===== config.mk =====
export PLATFORM = asap7
export DESIGN_NAME = shift_normalizer
export DESIGN_NICKNAME = d
export VERILOG_FILES = /design/src/rtl/shift_normalizer.sv
export SDC_FILE = /design/constraint.sdc
export NUM_CORES = 1
export LEC_CHECK = 0
export BUFFER_PORTS_ARGS = -buffer_cell BUFx2_ASAP7_75t_R
export CORE_MARGIN = 2
export CORE_UTILIZATION = 40
export CORNER = BC
export CTS_CLUSTER_SIZE = 25
export DETAILED_ROUTE_END_ITERATION = 8
export PLACE_DENSITY = 0.76
export SYNTH_ARGS = -nofsm -noshare
export SYNTH_HDL_FRONTEND = slang
export SYNTH_HIERARCHICAL = 1
export SYNTH_MINIMUM_KEEP_SIZE = 0
export SYNTH_SLANG_ARGS = --single-unit

===== constraint.sdc =====
# times in ps, capacitances in fF
create_clock -name clk -period 255 [get_ports clk]
set_input_delay 38.25 -clock clk [delete_from_list [all_inputs] [get_ports clk]]
set_output_delay 38.25 -clock clk [all_outputs]
set_load 5 [all_outputs]

===== src/rtl/shift_normalizer.sv =====
// rtl/shift_normalizer.sv - add-then-normalize unit: controller FSM plus datapath (optional SHIFT_COUNT_EN shift counter)

module shift_normalizer_ctrl (
  input  logic clk,
  input  logic reset,
  input  logic start,
  input  logic i_r_msb,
  input  logic i_r_zero,
  output logic L,
  output logic S,
  output logic done
);

  typedef enum logic [1:0] {
    IDLE  = 2'd0,
    LOAD  = 2'd1,
    SHIFT = 2'd2,
    DONE  = 2'd3
  } state_t;

  state_t r_state;
  state_t w_next;

  always_ff @(posedge clk or posedge reset) begin
    if (reset) begin
      r_state <= IDLE;
    end else begin
      r_state <= w_next;
    end
  end

  // A zero sum has no leading one to find, so it exits SHIFT like a normalized value.
  always_comb begin
    w_next = r_state;
    L      = 1'b0;
    S      = 1'b0;
    done   = 1'b0;
    case (r_state)
      IDLE: begin
        if (start) w_next = LOAD;
      end
      LOAD: begin
        L      = 1'b1;
        w_next = SHIFT;
      end
      SHIFT: begin
        if (i_r_msb || i_r_zero) begin
          w_next = DONE;
        end else begin
          S = 1'b1;
        end
      end
      DONE: begin
        done = 1'b1;
        if (!start) w_next = IDLE;
      end
      default: w_next = IDLE;
    endcase
  end

endmodule

module shift_normalizer_dp (
  input  logic       clk,
  input  logic       reset,
  input  logic       i_load,
  input  logic       i_shift,
  input  logic [7:0] A,
  input  logic [7:0] B,
  output logic [7:0] R,
  output logic       o_r_msb,
  output logic       o_r_zero
);

  logic [7:0] r_r;
  logic [7:0] w_sum;

  // Carry out of the add is dropped by the 8-bit target width.
  assign w_sum = A + B;

  always_ff @(posedge clk or posedge reset) begin
    if (reset) begin
      r_r <= 8'h00;
    end else if (i_load) begin
      r_r <= w_sum;
    end else if (i_shift) begin
      r_r <= {r_r[6:0], 1'b0};
    end
  end

  assign R        = r_r;
  assign o_r_msb  = r_r[7];
  assign o_r_zero = (r_r == 8'h00);

endmodule

module shift_normalizer (
  input  logic       clk,
  input  logic       reset,
  input  logic       start,
  input  logic [7:0] A,
  input  logic [7:0] B,
  output logic [7:0] R,
  output logic       L,
  output logic       S,
  output logic       done
`ifdef SHIFT_COUNT_EN
  ,
  output logic [2:0] cnt
`endif
);

  logic w_r_msb;
  logic w_r_zero;

  shift_normalizer_ctrl u_ctrl (
    .clk      (clk),
    .reset    (reset),
    .start    (start),
    .i_r_msb  (w_r_msb),
    .i_r_zero (w_r_zero),
    .L        (L),
    .S        (S),
    .done     (done)
  );

  shift_normalizer_dp u_dp (
    .clk      (clk),
    .reset    (reset),
    .i_load   (L),
    .i_shift  (S),
    .A        (A),
    .B        (B),
    .R        (R),
    .o_r_msb  (w_r_msb),
    .o_r_zero (w_r_zero)
  );

`ifdef SHIFT_COUNT_EN
  logic [2:0] r_cnt;

  // At most seven shifts can occur, so the 3-bit counter never wraps.
  always_ff @(posedge clk or posedge reset) begin
    if (reset) begin
      r_cnt <= 3'd0;
    end else if (L) begin
      r_cnt <= 3'd0;
    end else if (S) begin
      r_cnt <= r_cnt + 3'd1;
    end
  end

  assign cnt = r_cnt;
`endif

endmodule


===== asap7_excerpts/config.mk =====
# Excerpt of asap7/config.mk
# A value set with ?= is a default, which the design's own settings replace.
export DONT_USE_CELLS          = *x1p*_ASAP7* *xp*_ASAP7*
export DONT_USE_CELLS          += SDF* ICG*
export MIN_ROUTING_LAYER       ?= M2
export MIN_CLK_ROUTING_LAYER   ?= M4
export MAX_ROUTING_LAYER       ?= M7

===== asap7_excerpts/tech.lef =====
# Excerpt of asap7/lef/asap7_tech_1x_201209.lef
LAYER M1
  TYPE ROUTING ;
  DIRECTION VERTICAL ;
  PITCH 0.036 ;
  WIDTH 0.018 ;
END M1
LAYER M2
  TYPE ROUTING ;
  DIRECTION HORIZONTAL ;
  WIDTH 0.018 ;
  PITCH 0.045 0.036 ;
END M2
LAYER M3
  TYPE ROUTING ;
  DIRECTION VERTICAL ;
  PITCH 0.036 ;
  WIDTH 0.018 ;
END M3
LAYER M4
  TYPE ROUTING ;
  DIRECTION HORIZONTAL ;
  PITCH 0.048 ;
  WIDTH 0.024 ;
END M4
LAYER M5
  TYPE ROUTING ;
  DIRECTION VERTICAL ;
  PITCH 0.048 ;
  WIDTH 0.024 ;
END M5
LAYER M6
  TYPE ROUTING ;
  DIRECTION HORIZONTAL ;
  PITCH 0.064 ;
  WIDTH 0.032 ;
END M6
LAYER M7
  TYPE ROUTING ;
  DIRECTION VERTICAL ;
  PITCH 0.064 ;
  WIDTH 0.032 ;
  TYPE ROUTING ;
  DIRECTION VERTICAL ;
END M7
# Excerpt of asap7/lef/asap7sc7p5t_28_R_1x_220121a.lef
SITE asap7sc7p5t
  CLASS CORE ;
  SIZE 0.054 BY 0.270 ;
END asap7sc7p5t

===== asap7_excerpts/setRC.tcl =====
# Excerpt of asap7/setRC.tcl
# kohm/um and fF/um, for estimates until the routed wires are extracted.
set_layer_rc -layer M2 -resistance 4.62311E-02 -capacitance 1.84542E-01
set_layer_rc -layer M3 -resistance 3.63251E-02 -capacitance 1.53955E-01
set_layer_rc -layer M4 -resistance 2.03083E-02 -capacitance 1.89434E-01
set_layer_rc -layer M5 -resistance 1.93005E-02 -capacitance 1.71593E-01
set_layer_rc -layer M6 -resistance 1.18619E-02 -capacitance 1.76146E-01
set_layer_rc -layer M7 -resistance 1.25311E-02 -capacitance 1.47030E-01
set_wire_rc -signal -resistance 3.23151E-02 -capacitance 1.73323E-01
set_wire_rc -clock -resistance 5.13971E-02 -capacitance 1.44549E-01

===== asap7_excerpts/cells.lib =====
/* Parts of the Liberty data used for synthesis and timing (excerpt, values as in the source). It
   holds, for a selection of cell families, the type with the most total area after synthesis (run
   1). It also covers part of the worst setup path after synthesis (run 1). Delay tables are given
   for some arcs of that path. Of an arc's conditions, only those that set its delay on the path are
   kept. Further tables are examples, with their first few index points only. Units and nominal
   conditions, the same in each file, are given once. Other cells, attributes and tables are
   omitted. */
/* asap7/lib/NLDM/asap7sc7p5t_AO_RVT_FF_nldm_211120.lib.gz */
library (asap7sc7p5t_AO_RVT_FF_nldm_211120) {
  delay_model : table_lookup;
  capacitive_load_unit (1,ff);
  leakage_power_unit : "1pW";
  time_unit : "1ps";
  voltage_unit : "1V";
  input_threshold_pct_fall : 50;
  input_threshold_pct_rise : 50;
  nom_temperature : 0;
  nom_voltage : 0.77;
  output_threshold_pct_fall : 50;
  output_threshold_pct_rise : 50;
  slew_lower_threshold_pct_fall : 10;
  slew_lower_threshold_pct_rise : 10;
  slew_upper_threshold_pct_fall : 90;
  slew_upper_threshold_pct_rise : 90;
  operating_conditions (PVT_0P77V_0C) {
    process : 1;
    temperature : 0;
    voltage : 0.77;
  }
  lu_table_template (delay_template_7x7_x1) {
    variable_1 : input_net_transition;
    variable_2 : total_output_net_capacitance;
  }
  cell (AO21x1_ASAP7_75t_R) {
    area : 0.08748;
    leakage_power () {
      value : 82.0151;
    }
    pin (Y) {
      direction : output;
      function : "(A1 * A2) + (B)";
    }
    pin (A1) {
      direction : input;
      capacitance : 0.620008;
    }
    pin (A2) {
      direction : input;
      capacitance : 0.634173;
    }
    pin (B) {
      direction : input;
      capacitance : 0.634463;
    }
  }
  cell (AO221x1_ASAP7_75t_R) {
    area : 0.1458;
    pin (Y) {
      direction : output;
      function : "(A1 * A2) + (B1 * B2) + (C)";
      timing () {
        related_pin : "A2";
        timing_sense : positive_unate;
        timing_type : combinational;
        when : "(A1 * !B1 * !B2 * !C)";
        cell_rise (delay_template_7x7_x1) {
          index_1 ("5, 10, 20, 40, 80, 160, 320");
          index_2 ("0.72, 1.44, 2.88, 5.76, 11.52, 23.04, 46.08");
          values ( \
            "19.7361, 22.3034, 26.6844, 34.6413, 49.9359, 80.2095, 140.578", \
            "20.6938, 23.2567, 27.6454, 35.6109, 50.9069, 81.1734, 141.546", \
            "22.6326, 25.187, 29.551, 37.5137, 52.8013, 83.0645, 143.436", \
            "25.9427, 28.5417, 32.9635, 40.9549, 56.2665, 86.5448, 146.849", \
            "31.0109, 33.6694, 38.1876, 46.1997, 61.5823, 91.937, 152.306", \
            "38.1722, 40.9782, 45.5998, 53.6586, 69.0232, 99.4408, 159.813", \
            "47.968, 51.0539, 55.9154, 64.2237, 79.6462, 110.03, 170.536" \
          );
        }
      }
    }
    pin (A1) {
      direction : input;
      capacitance : 0.524398;
    }
    pin (A2) {
      direction : input;
      capacitance : 0.490212;
    }
    pin (B1) {
      direction : input;
      capacitance : 0.570435;
    }
    pin (B2) {
      direction : input;
      capacitance : 0.537586;
    }
    pin (C) {
      direction : input;
      capacitance : 0.534412;
    }
  }
}
/* asap7/lib/NLDM/asap7sc7p5t_INVBUF_RVT_FF_nldm_220122.lib.gz */
library (asap7sc7p5t_INVBUF_RVT_FF_nldm_211120) {
  lu_table_template (delay_template_7x7_x1) {
    variable_1 : input_net_transition;
    variable_2 : total_output_net_capacitance;
  }
  cell (INVx1_ASAP7_75t_R) {
    area : 0.04374;
    pin (Y) {
      direction : output;
      function : "!A";
      timing () {
        related_pin : "A";
        timing_sense : negative_unate;
        timing_type : combinational;
        cell_fall (delay_template_7x7_x1) {
          index_1 ("5, 10, 20, 40, 80, 160, 320");
          index_2 ("0.72, 1.44, 2.88, 5.76, 11.52, 23.04, 46.08");
          values ( \
            "4.69356, 6.37879, 9.72935, 16.3992, 29.7051, 56.2699, 109.458", \
            "5.91043, 7.93671, 11.3697, 17.9746, 31.2557, 57.8164, 110.967", \
            "7.4414, 10.1602, 14.3589, 21.2492, 34.4354, 61.0358, 114.182", \
            "9.35102, 13.0167, 18.6943, 27.2499, 40.9069, 67.4718, 120.526", \
            "11.6061, 16.525, 24.021, 35.6269, 53.035, 80.1167, 133.667", \
            "14.0438, 20.6049, 30.6629, 45.8437, 69.4384, 104.651, 159.314", \
            "15.9662, 24.7547, 38.2493, 58.9832, 90.5531, 137.12, 207.424" \
          );
        }
      }
    }
    pin (A) {
      direction : input;
      capacitance : 0.683716;
    }
  }
}
/* asap7/lib/NLDM/asap7sc7p5t_OA_RVT_FF_nldm_211120.lib.gz */
library (asap7sc7p5t_OA_RVT_FF_nldm_211120) {
  cell (OA211x2_ASAP7_75t_R) {
    area : 0.11664;
    leakage_power () {
      value : 109.87;
    }
    pin (Y) {
      direction : output;
      function : "(A1 * B * C) + (A2 * B * C)";
    }
    pin (A1) {
      direction : input;
      capacitance : 0.541166;
    }
    pin (A2) {
      direction : input;
      capacitance : 0.570419;
    }
    pin (B) {
      direction : input;
      capacitance : 0.437017;
    }
    pin (C) {
      direction : input;
      capacitance : 0.447261;
    }
  }
}
/* asap7/lib/NLDM/asap7sc7p5t_SIMPLE_RVT_FF_nldm_211120.lib.gz */
library (asap7sc7p5t_SIMPLE_RVT_FF_nldm_250407) {
  lu_table_template (delay_template_7x7) {
    variable_1 : input_net_transition;
    variable_2 : total_output_net_capacitance;
  }
  cell (AND5x1_ASAP7_75t_R) {
    area : 0.11664;
    pin (Y) {
      direction : output;
      function : "(A * B * C * D * E)";
      timing () {
        related_pin : "E";
        timing_sense : positive_unate;
        timing_type : combinational;
        cell_rise (delay_template_7x7) {
          index_1 ("5, 10, 20, 40, 80, 160, 320");
          index_2 ("5.76, 11.52, 23.04, 46.08, 92.16, 184.32, 368.64");
          values ( \
            "43.2578, 59.1709, 89.6439, 150.047, 270.696, 511.982, 994.54", \
            "43.8972, 59.8088, 90.289, 150.695, 271.353, 512.637, 995.199", \
            "44.9093, 60.8201, 91.3055, 151.713, 272.375, 513.65, 996.222", \
            "46.409, 62.3741, 92.8587, 153.265, 273.958, 515.273, 997.767", \
            "48.3382, 64.4848, 95.0437, 155.468, 276.129, 517.412, 999.794", \
            "50.8556, 67.048, 97.7565, 158.387, 279.02, 520.261, 1002.79", \
            "53.7411, 70.4502, 101.435, 162.136, 283.054, 524.286, 1006.66" \
          );
        }
      }
    }
    pin (A) {
      direction : input;
      capacitance : 0.565781;
    }
    pin (B) {
      direction : input;
      capacitance : 0.521039;
    }
    pin (C) {
      direction : input;
      capacitance : 0.519626;
    }
    pin (D) {
      direction : input;
      capacitance : 0.519304;
    }
    pin (E) {
      direction : input;
      capacitance : 0.560405;
    }
  }
  cell (XNOR2x2_ASAP7_75t_R) {
    area : 0.16038;
    cell_leakage_power : 154.365;
    leakage_power () {
      value : 154.365;
    }
    pin (Y) {
      direction : output;
      function : "(A * B) + (!A * !B)";
    }
    pin (A) {
      direction : input;
      capacitance : 1.08224;
    }
    pin (B) {
      direction : input;
      capacitance : 1.01434;
    }
  }
}
/* asap7/lib/NLDM/asap7sc7p5t_SEQ_RVT_FF_nldm_220123.lib */
library (asap7sc7p5t_SEQ_RVT_FF_nldm_220123) {
  power_lut_template (passive_power_template_7x1) {
    variable_1 : input_transition_time;
  }
  cell (DFFASRHQNx1_ASAP7_75t_R) {
    area : 0.37908;
    leakage_power () {
      value : 190.671;
    }
    pin (QN) {
      direction : output;
      function : "IQN";
    }
    pin (CLK) {
      direction : input;
      capacitance : 0.503152;
      internal_power () {
        when : "(!D * !RESETN * !SETN * !QN)";
        rise_power (passive_power_template_7x1) {
          index_1 ("5, 10");
          values ( \
            "0.3345, 0.32966" \
          );
        }
      }
    }
    pin (D) {
      direction : input;
      capacitance : 0.623429;
    }
    pin (RESETN) {
      direction : input;
      capacitance : 0.802909;
    }
    pin (SETN) {
      direction : input;
      capacitance : 1.16446;
    }
    ff (IQN,IQNN) {
      clear : "!SETN";
      clocked_on : "CLK";
      next_state : "!D";
      preset : "!RESETN";
    }
  }
}

# Cells and area after synthesis (run 1), for the excerpt's cell types
# cell_type n total_area_um2
set synth_cells_by_type {}
lappend synth_cells_by_type {DFFASRHQNx1 10 3.791}
lappend synth_cells_by_type {AO21x1 14 1.225}
lappend synth_cells_by_type {XNOR2x2 6 0.962}
lappend synth_cells_by_type {OA211x2 8 0.933}
lappend synth_cells_by_type {INVx1 16 0.700}
lappend synth_cells_by_type {AO221x1 3 0.437}
lappend synth_cells_by_type {AND5x1 1 0.117}
lappend synth_cells_by_type {{other types (21)} 47 5.001}
lappend synth_cells_by_type {{all cells} 105 13.166}

# Worst setup path after synthesis (run 1), arc by arc
# OpenSTA, ideal clock, no wires.
dict set report synth_launch {
  path_kind {register -> register}
  launch_clk_at_ps 0.0
}
# cell_type arc edges input_slew_ps fanout output_load_fF arc_delay_ps
set synth_arcs {}
lappend synth_arcs {DFFASRHQNx1 {CLK to QN} {rise to rise} 0.0 4 3.07 45.4}
lappend synth_arcs {AND4x1 {A to Y} {rise to rise} 28.5 1 0.56 23.8}
lappend synth_arcs {AND5x1 {E to Y} {rise to rise} 9.7 2 1.25 31.4}
lappend synth_arcs {OR4x1 {D to Y} {rise to rise} 15.4 1 0.68 14.0}
lappend synth_arcs {INVx1 {A to Y} {rise to fall} 7.3 2 5.58 16.7}
lappend synth_arcs {BUFx2 {A to Y} {fall to fall} 28.6 6 5.94 26.5}
lappend synth_arcs {BUFx2 {A to Y} {fall to fall} 18.2 10 6.85 24.9}
lappend synth_arcs {NAND2x1 {B to Y} {fall to rise} 20.0 1 0.64 9.7}
lappend synth_arcs {OA21x2 {B to Y} {rise to rise} 13.1 1 0.49 16.0}
lappend synth_arcs {AO221x1 {A2 to Y} {rise to rise} 6.7 1 0.62 19.7}
dict set report synth_path_end {
  t_arrival_ps 228.2
  required_ps 240.1
  slack_ps 11.9
}

==> results.md, run 1 <==
* Final TNS setup at 0 ps
* Synthesis Warnings at 34
* DR WL/cell at 1.46 um
* Crit-path cells: AND4x1 -> AND5x1 -> OR4x1 -> INVx2 -> BUFx2
* Fin crit period at 240 ps
* Max rail drop VDD at 0.0150 V
* Tcrit/Tclk final at 94.2%
* Max_slew headroom at 85.7%
* Die extent in y at 9.74 um
* Clk buf depth at 2
* Dpl hpwl at 243 um
* Via/cell ratio at 5.63
* Max-cap violations at 0
* Nets at 163
* Sequential element share of the synthesized area at 28.8%
* Worst EP arrival at 202 ps
* Detail Route Antenna Nets at 0
* Via count at 1,025
* Netlist Area Pre-Place at 13.2 um^2
* CP Max Fanout at 16
* Critical path launch point type: register
* Worst Hold Class: input port to asynchronous set/reset pin
* Critical path class: register to output pin
* Max-slew violations at 0
* Largest net degree at the start of global routing at 17
* #FFs+latches synth at 10
* Fin Hold WS at 7.01 ps
* Status: finished, final reports clean
* I/O pins at 30
* Share of cells above drive strength 1 at 47.2%
* Largest area contributor in the netlist: DFFASRHQNx1
* PwrDens at 30,800 nW/um^2
* Synth top area cells: DFFASRHQNx1, AO21x1, XNOR2x2
* Starting Density at 43.0%
* Setup violations, final at 0
* Most frequent cells in the layout: BUFx2, INVx1, AO21x1
* Max Clock Freq at 4160 MHz
* Die area at 94.8 um^2
* Commonest non-fill, non-tap cell in the layout: BUFx2
* Worst setup margin at 14.8 ps
* Reg clk slew, reported paths at 14 ps
* Clk sinks at 10
* R2r startpoint: u_dp/R[0]$_DFFE_PP0P_
* Syn Area/Cell at 0.125 um^2
* Gr usage total at 3.43%
* Cts repair resizes at 1
* Clk root buf: BUFx2
* # hold bufs at CTS at 0
* Post-route DRC at 0
* Ant diodes at 0
* Routed Wire Length at 265 um
* Post-Syn Instances at 105
* Slowest CP cell: DFFASRHQNx1
* GP Congestion at 0.474
* Distinct cell type count of the synthesized netlist at 28
* Worst-Skew Late Latency at 29 ps
* Top cell type's share of synthesized area at 28.8%
* Critical Path Start: u_dp/R[0]$_DFFE_PP0P_
* Worst-Margin Slew at 45.8 ps
* Cts bufs inserted at 3
* Site Rows at 20
* Core area at 30.6 um^2
* R2R depth at 7
* Tot Pwr at 521 uW
* Worst stage delay on the critical path at 50 ps
* Post-CTS Setup Bufs at 0
* Htree depth at 1
* Vias in the first global route at 993
* Pre-CTS setup slack at 28.2 ps
* Static leakage at 0.00885 uW
* Layout Skew at 1.58 ps
* GRT Residual Overflow at 0
* Critical Path RT at 217 ps
* Endpoints failing hold at 0
* R2R Setup Slk at 44 ps
* CTS tree: built
* DRT iter0 DRCs at 13
* Area grow syn2layout at 28.5%
* RSZ-0062 raised after global routing: false
* Die X-Extent at 9.74 um
* PortBufs at 29
* Setup crit end kind: output pin
* First-pass GRT wire length at 433 um
* Util after Layout at 55.2%
* DR pass1 iterations at 4
through the flow:
stage               cells  area, um^2
floorplan             113        13.5
global placement      178        16.5
detailed placement    178        16.5
CTS                   182        16.9
global route          182        16.9
finish                182        16.9
worst paths after layout:
kind / endpoint
max: S
min: u_ctrl/r_state[1]$_DFFE_PP0P_
max reg2reg: u_dp/R[6]$_DFFE_PP0P_
min reg2reg: u_dp/R[0]$_DFFE_PP0P_
max in group asynchronous: u_dp/R[1]$_DFFE_PP0P_
min in group clk: u_dp/R[0]$_DFFE_PP0P_
report_power, final:
group	leakage [uW]	total [uW]	switching [uW]	internal, uW
registers	0.00118	141	31.8	109
logic	0.00738	328	171	157
clock network	0.000283	52.4	19.2	33.2
total	0.00885	521	222	299
synthesized netlist by cell type:
master / number
OR4x1: 1
OR2x2: 2
NAND3x1: 1
BUFx2: 4
OR3x1: 3
AND4x1: 2
AO31x2: 1
FAx1: 1
INVx1: 16
OAI21x1: 1
OA22x2: 1
AO221x1: 3
AND3x1: 1
OA21x2: 5
TIEHIx1: 2
AND5x1: 1
AO21x1: 14
NOR2x1: 2
DFFASRHQNx1: 10
XOR2x2: 5
OA211x2: 8
AO21x2: 1
XNOR2x2: 6
AO32x1: 1
AND2x2: 3
NAND2x1: 8
MAJx2: 1
AO22x1: 1
worst max-delay path: cells and delay by family (launching register included):
family                 cells  cell delay, ps
AND/OR/NAND/NOR            3              73
flip-flops                 1              50
buffers and inverters      2              48
cells by family (layout without fill, tap and decap cells):
logic type / Yosys count / after routing / synth area share (%)
adder cells (fa/ha/maj): 2 / 2 / 2.55
buffers and inverters: 20 / 49 / 7.53
flip-flops: 10 / 10 / 28.8
AO/OA/AOI/OAI: 36 / 36 / 30.0
AND/OR/NAND/NOR: 24 / 24 / 17.1
XOR/XNOR: 11 / 11 / 13.4
other: 2 / 10 / 0.664
metal layers:
layer | global-route usage [%] | routed length, um
M5 | 2.15 | 15
M6 | 0 | 0
M2 | 6.33 | 87
M4 | 1.41 | 35
M7 | 0 | 0
M3 | 6.83 | 126
flip-flops by register name (all words and copies together), names as in the netlist:
register / cells
u_ctrl/r_state: 2
u_dp/R: 8
layout make-up:
type | instances | area (um^2)
clock buffers | 4 | 0.394
fillers | 181 | 13.7
repair buffers | 29 | 2.11
well taps | 40 | 1.17
inverters | 16 | 0.714
multi-input cells | 73 | 8.30
flip-flops and latches | 10 | 3.79
tie cells | 10 | 0.437
Note: power is estimated with default switching activity, not from simulation.
==> run 2: changes to the inputs <==
- CORE_UTILIZATION: 40 -> 52
- PLACE_DENSITY: 0.76 -> 0.91
==> run 2 against run 1 <==
Worst hold slack improved by 1.1 ps. Via count increased by 2.7%. Die area decreased by 14%. Clock-buffer cell count decreased by 1. First-iteration DRC count increased by 7.7%. Wire length decreased by 1.5%. Clock power decreased by 37%. Largest cell class unchanged.
==> results.md, run 2 (synthesis results as in run 1) <==
* Starting Density at 54.5%
* M2 WL at 80 um
* PortBufs at 29
* First-pass GRT wire length at 447 um
* DR pass1 iterations at 2
* Htree depth at 1
* Placed cell count at 174
* Via count at 1,053
* Clk sinks at 10
* Via/cell ratio at 5.95
* Die area at 81.6 um^2
* Critical path launch point type: register
* Site Rows at 18
* CP bufs+invs at 2
* CP Max Fanout at 16
* Die extent in y at 9.03 um
* Max-cap violations at 0
* Fin crit period at 239 ps
* M4 WL at 31 um
* Cts bufs inserted at 3
* Post-route DRC at 0
* Clk root buf: BUFx2
* Largest net degree at the start of global routing at 17
* Switching Share at 43.9%
* Area grow syn2layout at 26.2%
* Max_slew headroom at 85.4%
* Critical path class: register to output pin
* GRT Residual Overflow at 0
* Core area at 24.1 um^2
* Largest register FFs at 8
* Share of cells above drive strength 1 at 46.8%
* Reg clk slew, reported paths at 12 ps
* Detail Route Antenna Nets at 0
* M3 wire length at 123 um
* Switching power at 221 uW
* Status: finished, final reports clean
* Logic pwr share at 65.3%
* Routed Wire Length at 261 um
* Clk buf depth at 2
* Setup violations, final at 0
* Max rail drop VDD at 0.0128 V
* Worst stage delay on the critical path at 50 ps
* Max-slew violations at 0
* Top cell family by delay on the critical path: simple AND/OR/NAND/NOR gates
* Slowest CP cell: DFFASRHQNx1
* Internal Pwr Total at 282 uW
* Final TNS setup at 0 ps
* Crit-path cells: AND4x1 -> AND5x1 -> OR4x1 -> INVx2 -> BUFx2
* Worst-Margin Slew at 46.6 ps
* Worst Hold Class: input port to asynchronous set/reset pin
* Most frequent cells in the layout: BUFx2, INVx1, AO21x1
* Commonest non-fill, non-tap cell in the layout: BUFx2
* Reg power frac at 28.1%
* Fill cells at 137
* GP Congestion at 0.482
* Dpl hpwl at 236 um
* Vias in the first global route at 1,070
* Setup crit end kind: output pin
* CTS tree: built
* Gr usage total at 4.24%
* Max Clock Freq at 4180 MHz
* Endpoints failing hold at 0
* Clock power frac at 6.5%
* DR WL/cell at 1.47 um
* Layout Skew at 1.48 ps
* Non-Filler Instances at 177
* Worst EP arrival at 201 ps
* Nets at 163
* Worst-Skew Late Latency at 28 ps
* Die X-Extent at 9.03 um
* Critical Path RT at 217 ps
* DRT iter0 DRCs at 14
* Tcrit/Tclk final at 93.8%
* RSZ-0062 raised after global routing: false
* Static leakage at 0.00870 uW
* PwrDens at 30,200 nW/um^2
* I/O pins at 30
* Tot Pwr at 503 uW
* Ant diodes at 0
## run 2: cell types whose count changed in the layout (fill, tap and decap cells not counted), sizes merged
cell	previous run	this run
BUF	33	32
## run 2: worst paths after layout
check	from	endpoint	slack (ps)	cells past startpoint
max	u_dp/R[0]$_DFFE_PP0P_	S	16	5
min	reset	u_ctrl/r_state[1]$_DFFE_PP0P_	8	2
max reg2reg	u_dp/R[0]$_DFFE_PP0P_	u_dp/R[7]$_DFFE_PP0P_	46	7
min reg2reg	u_dp/R[0]$_DFFE_PP0P_	u_dp/R[0]$_DFFE_PP0P_	54	2
max in group asynchronous	reset	u_dp/R[2]$_DFFE_PP0P_	226	2
min in group clk	B[0]	u_dp/R[0]$_DFFE_PP0P_	35	3
## run 2: layout make-up
type | count | area, um^2 | share of cell area, %
clock buffer | 3 | 0.219 | 1.32
tap | 36 | 1.05 | 6.32
multi-input combinational | 73 | 8.30 | 49.9
sequential | 10 | 3.79 | 22.8
inverter | 16 | 0.714 | 4.30
timing repair buffer | 29 | 2.11 | 12.7
tie | 10 | 0.437 | 2.63
## run 2: repair_timing
action | in CTS | in global routing
hold buffers | 0 | 0
setup buffers | 0 | 0
resized for setup | 1 | 0
endpoints found under the setup margin | 1 | 0
## run 2: power by group through the flow
stage / Combinational (uW) / Clock [uW] / Sequential, uW
after floorplan: 273 / 0 / 139
after global placement: 326 / 0 / 141
after detailed placement: 330 / 0 / 143
after CTS: 331 / 33.5 / 141
after global routing: 344 / 35.4 / 144
final: 328 / 32.8 / 141
## run 2: worst reg2reg max path, stage by stage (launching register included)
cell and delay [ps]:
DFFASRHQNx1 50, AND4x1 25, AND5x1 32, OR4x1 17, INVx2 21, NAND2x1 13, OA211x2 22, AO31x2 18
## run 2: through the flow
stage	setup slack [ps]	area, um^2	hold WS (ps)	util, %
floorplan	11.9	13.5	25.1	-
global route	10.1	16.6	7.33	68.8
finish	15.7	16.6	8.09	68.8
global placement	31.5	16.4	38.7	67.9
detailed placement	27.6	16.4	41.7	67.9
CTS	15.6	16.6	7.91	68.8
## run 2: layer usage
layer / GRT usage, % / up-vias / share of wire (%)
M5: 3.02 / 0 / 9.6
M1: - / 423 / -
M3: 8.25 / 63 / 47
M2: 7.78 / 549 / 31
M4: 1.85 / 18 / 12
M6: 0 / 0 / 0
M7: 0 / - / 0
==> run 3: changes to the inputs <==
- ABC_AREA: unset -> 1
- CORE_UTILIZATION: 52 -> 54
- GPL_TIMING_DRIVEN: unset -> 0
- PLACE_DENSITY: 0.91 -> 0.92
==> run 3 against run 2 <==
Sequential share of layout area decreased by 4.0 points. Setup slack improved by 26 ps. Worst hold slack got worse by 0.36 ps. Die area increased by 11%. Sequential power decreased by 3%. Non-clock buffer count increased by 2. Cell area increased by 21%. Sequential cell count unchanged. Fmax increased by 12%. Utilization increased by 3.8 points. Clock-buffer cell count unchanged. Combinational power increased by 10%.
==> results.md, run 3 <==
* Most common flop cell mapped by yosys: DFFASRHQNx1
* Site Rows at 19
* Design area at 20.1 um^2
* PortBufs at 29
* Post-CTS Setup Bufs at 0
* Core area at 27.7 um^2
* Setup crit end kind: output pin
* Distinct cell type count of the synthesized netlist at 33
* Die X-Extent at 9.50 um
* Cts bufs inserted at 3
* Top cell type's share of synthesized area at 23.2%
* Gr usage total at 4.08%
* Sequential element share of the synthesized area at 23.2%
* #FFs+latches synth at 10
* Setup violations, final at 0
* Layout Skew at 1.31 ps
* Internal Pwr Total at 272 uW
* Max Clock Freq at 4700 MHz
* Via/cell ratio at 5.41
* Most frequent cells in the layout: BUFx2, INVx1, NAND2x1
* Logic pwr share at 68.1%
* Largest net degree at the start of global routing at 11
* Worst stage delay on the critical path at 43 ps
* # hold bufs at CTS at 0
* Post-DP Area at 19.9 um^2
* Cts repair resizes at 0
* GRT Residual Overflow at 0
* Crit-path cells: AND4x1 -> AND5x1 -> NOR2x1 -> AND2x4 -> BUFx2
* Critical Path RT at 217 ps
* Commonest non-fill, non-tap cell in the layout: BUFx2
* Endpoints failing hold at 0
* Synth top area cells: DFFASRHQNx1, NAND2x1, NOR2x1
* Max_slew headroom at 84.3%
* DRT iter0 DRCs at 8
* Via count at 1,158
* Dpl hpwl at 269 um
* Largest register FFs at 8
* I/O pins at 30
* Worst EP arrival at 175 ps
* GP Congestion at 0.477
* Non-Filler Instances at 214
* Tot Pwr at 532 uW
* Critical path class: register to output pin
* Fin crit period at 213 ps
* Post-route DRC at 0
* Placed cell count at 211
* Post-Syn Instances at 136
* Area grow syn2layout at 23.2%
* DR pass1 iterations at 2
* Reg power frac at 25.7%
* PwrDens at 26,400 nW/um^2
* Routed Wire Length at 278 um
* Critical path launch point type: register
* First-pass GRT wire length at 479 um
* Clock power frac at 6.3%
* Post-synthesis async set-or-reset flop share at 100%
* DR WL/cell at 1.30 um
* Max-cap violations at 0
* Worst setup margin at 42.1 ps
* Clk buf depth at 2
* RSZ-0062 raised after global routing: false
* Clk sinks at 10
* Switching power at 260 uW
* Starting Density at 59.0%
* Switching Share at 48.9%
* Worst-Margin Slew at 50.2 ps
* Status: finished, final reports clean
* Pre-CTS setup slack at 66.5 ps
* Die area at 90.3 um^2
* Critical Path Start: u_dp/R[2]$_DFFE_PP0P_
* Die extent in y at 9.50 um
* Worst Hold Class: input port to asynchronous set/reset pin
* Syn Area/Cell at 0.120 um^2
* Reg clk slew, reported paths at 12 ps
* Tcrit/Tclk final at 83.5%
* Ant diodes at 0
* R2r startpoint: u_dp/R[3]$_DFFE_PP0P_
* Detail Route Antenna Nets at 0
* Post-synth top cells: INVx1, NAND2x1, NOR2x1, DFFASRHQNx1, OAI21x1
* Share of cells above drive strength 1 at 36.9%
* Worst-Skew Late Latency at 28 ps
* Clk root buf: BUFx2
* Slowest CP cell: DFFASRHQNx1
* CP Max Fanout at 7
* Netlist Area Pre-Place at 16.3 um^2
* Max rail drop VDD at 0.0142 V
* Vias in the first global route at 1,198
* Synthesis Warnings at 34
* Htree depth at 1
* Final TNS setup at 0 ps
* Static leakage at 0.0112 uW
* CTS tree: built
* Largest area contributor in the netlist: DFFASRHQNx1
* Max-slew violations at 0
* Nets at 198
[run 3: stage by stage]
step | hold WS, ps | util [%]
finish | 7.73 | 72.7
global route | 7.27 | 72.7
CTS | 7.27 | 72.7
detailed placement | 39.4 | 71.9
global placement | 39.0 | 71.9
floorplan | 25.1 | -
[run 3: power by group through the flow]
stage	Sequential (uW)	Clock (uW)	Combinational, uW
global route	139	35.7	379
floorplan	134	0	297
global placement	137	0	360
finish	137	33.3	362
CTS	137	33.5	367
detailed placement	138	0	366
[run 3: critical path, delay by kind of cell (launching register included)]
kind | cells | cell delay, ps
buffers and inverters | 1 | 21
flip-flops | 1 | 43
AND/OR/NAND/NOR | 4 | 81
[run 3: layer usage]
metal | track usage (%) | up-vias | routed length [um]
M7 | 0 | - | 0
M6 | 0 | 0 | 0
M5 | 3.12 | 0 | 27
M4 | 1.27 | 24 | 17
M3 | 8.43 | 42 | 138
M2 | 7.08 | 601 | 94
M1 | - | 491 | -
[run 3: logic make-up after synthesis]
group,after synthesis,synth area share [%]
simple gates,54,33.5
compound gates,30,20.9
buf+inv,26,7.85
xor+xnor,12,12.0
flops,10,23.2
fa+ha+maj,2,2.05
other cells,2,0.535
[run 3: layout make-up]
| cell class | count | area (um^2) |
|---|---|---|
| multi-input cells | 98 | 11.2 |
| fillers | 148 | 7.57 |
| flip-flops and latches | 10 | 3.79 |
| repair buffers | 29 | 2.11 |
| inverters | 24 | 1.12 |
| well taps | 38 | 1.11 |
| tie cells | 10 | 0.437 |
| clock buffers | 3 | 0.219 |
| plain buffers | 2 | 0.160 |
[run 3: final timing paths]
check | endpoint | slack [ps] | depth (start not counted)
max | S | 42 | 5
min | u_ctrl/r_state[1]$_DFFE_PP0P_ | 8 | 2
max reg2reg | u_dp/R[2]$_DFFE_PP0P_ | 65 | 6
min reg2reg | u_dp/R[0]$_DFFE_PP0P_ | 53 | 2
max in group asynchronous | u_dp/R[6]$_DFFE_PP0P_ | 226 | 2
min in group clk | u_ctrl/r_state[1]$_DFFE_PP0P_ | 36 | 4
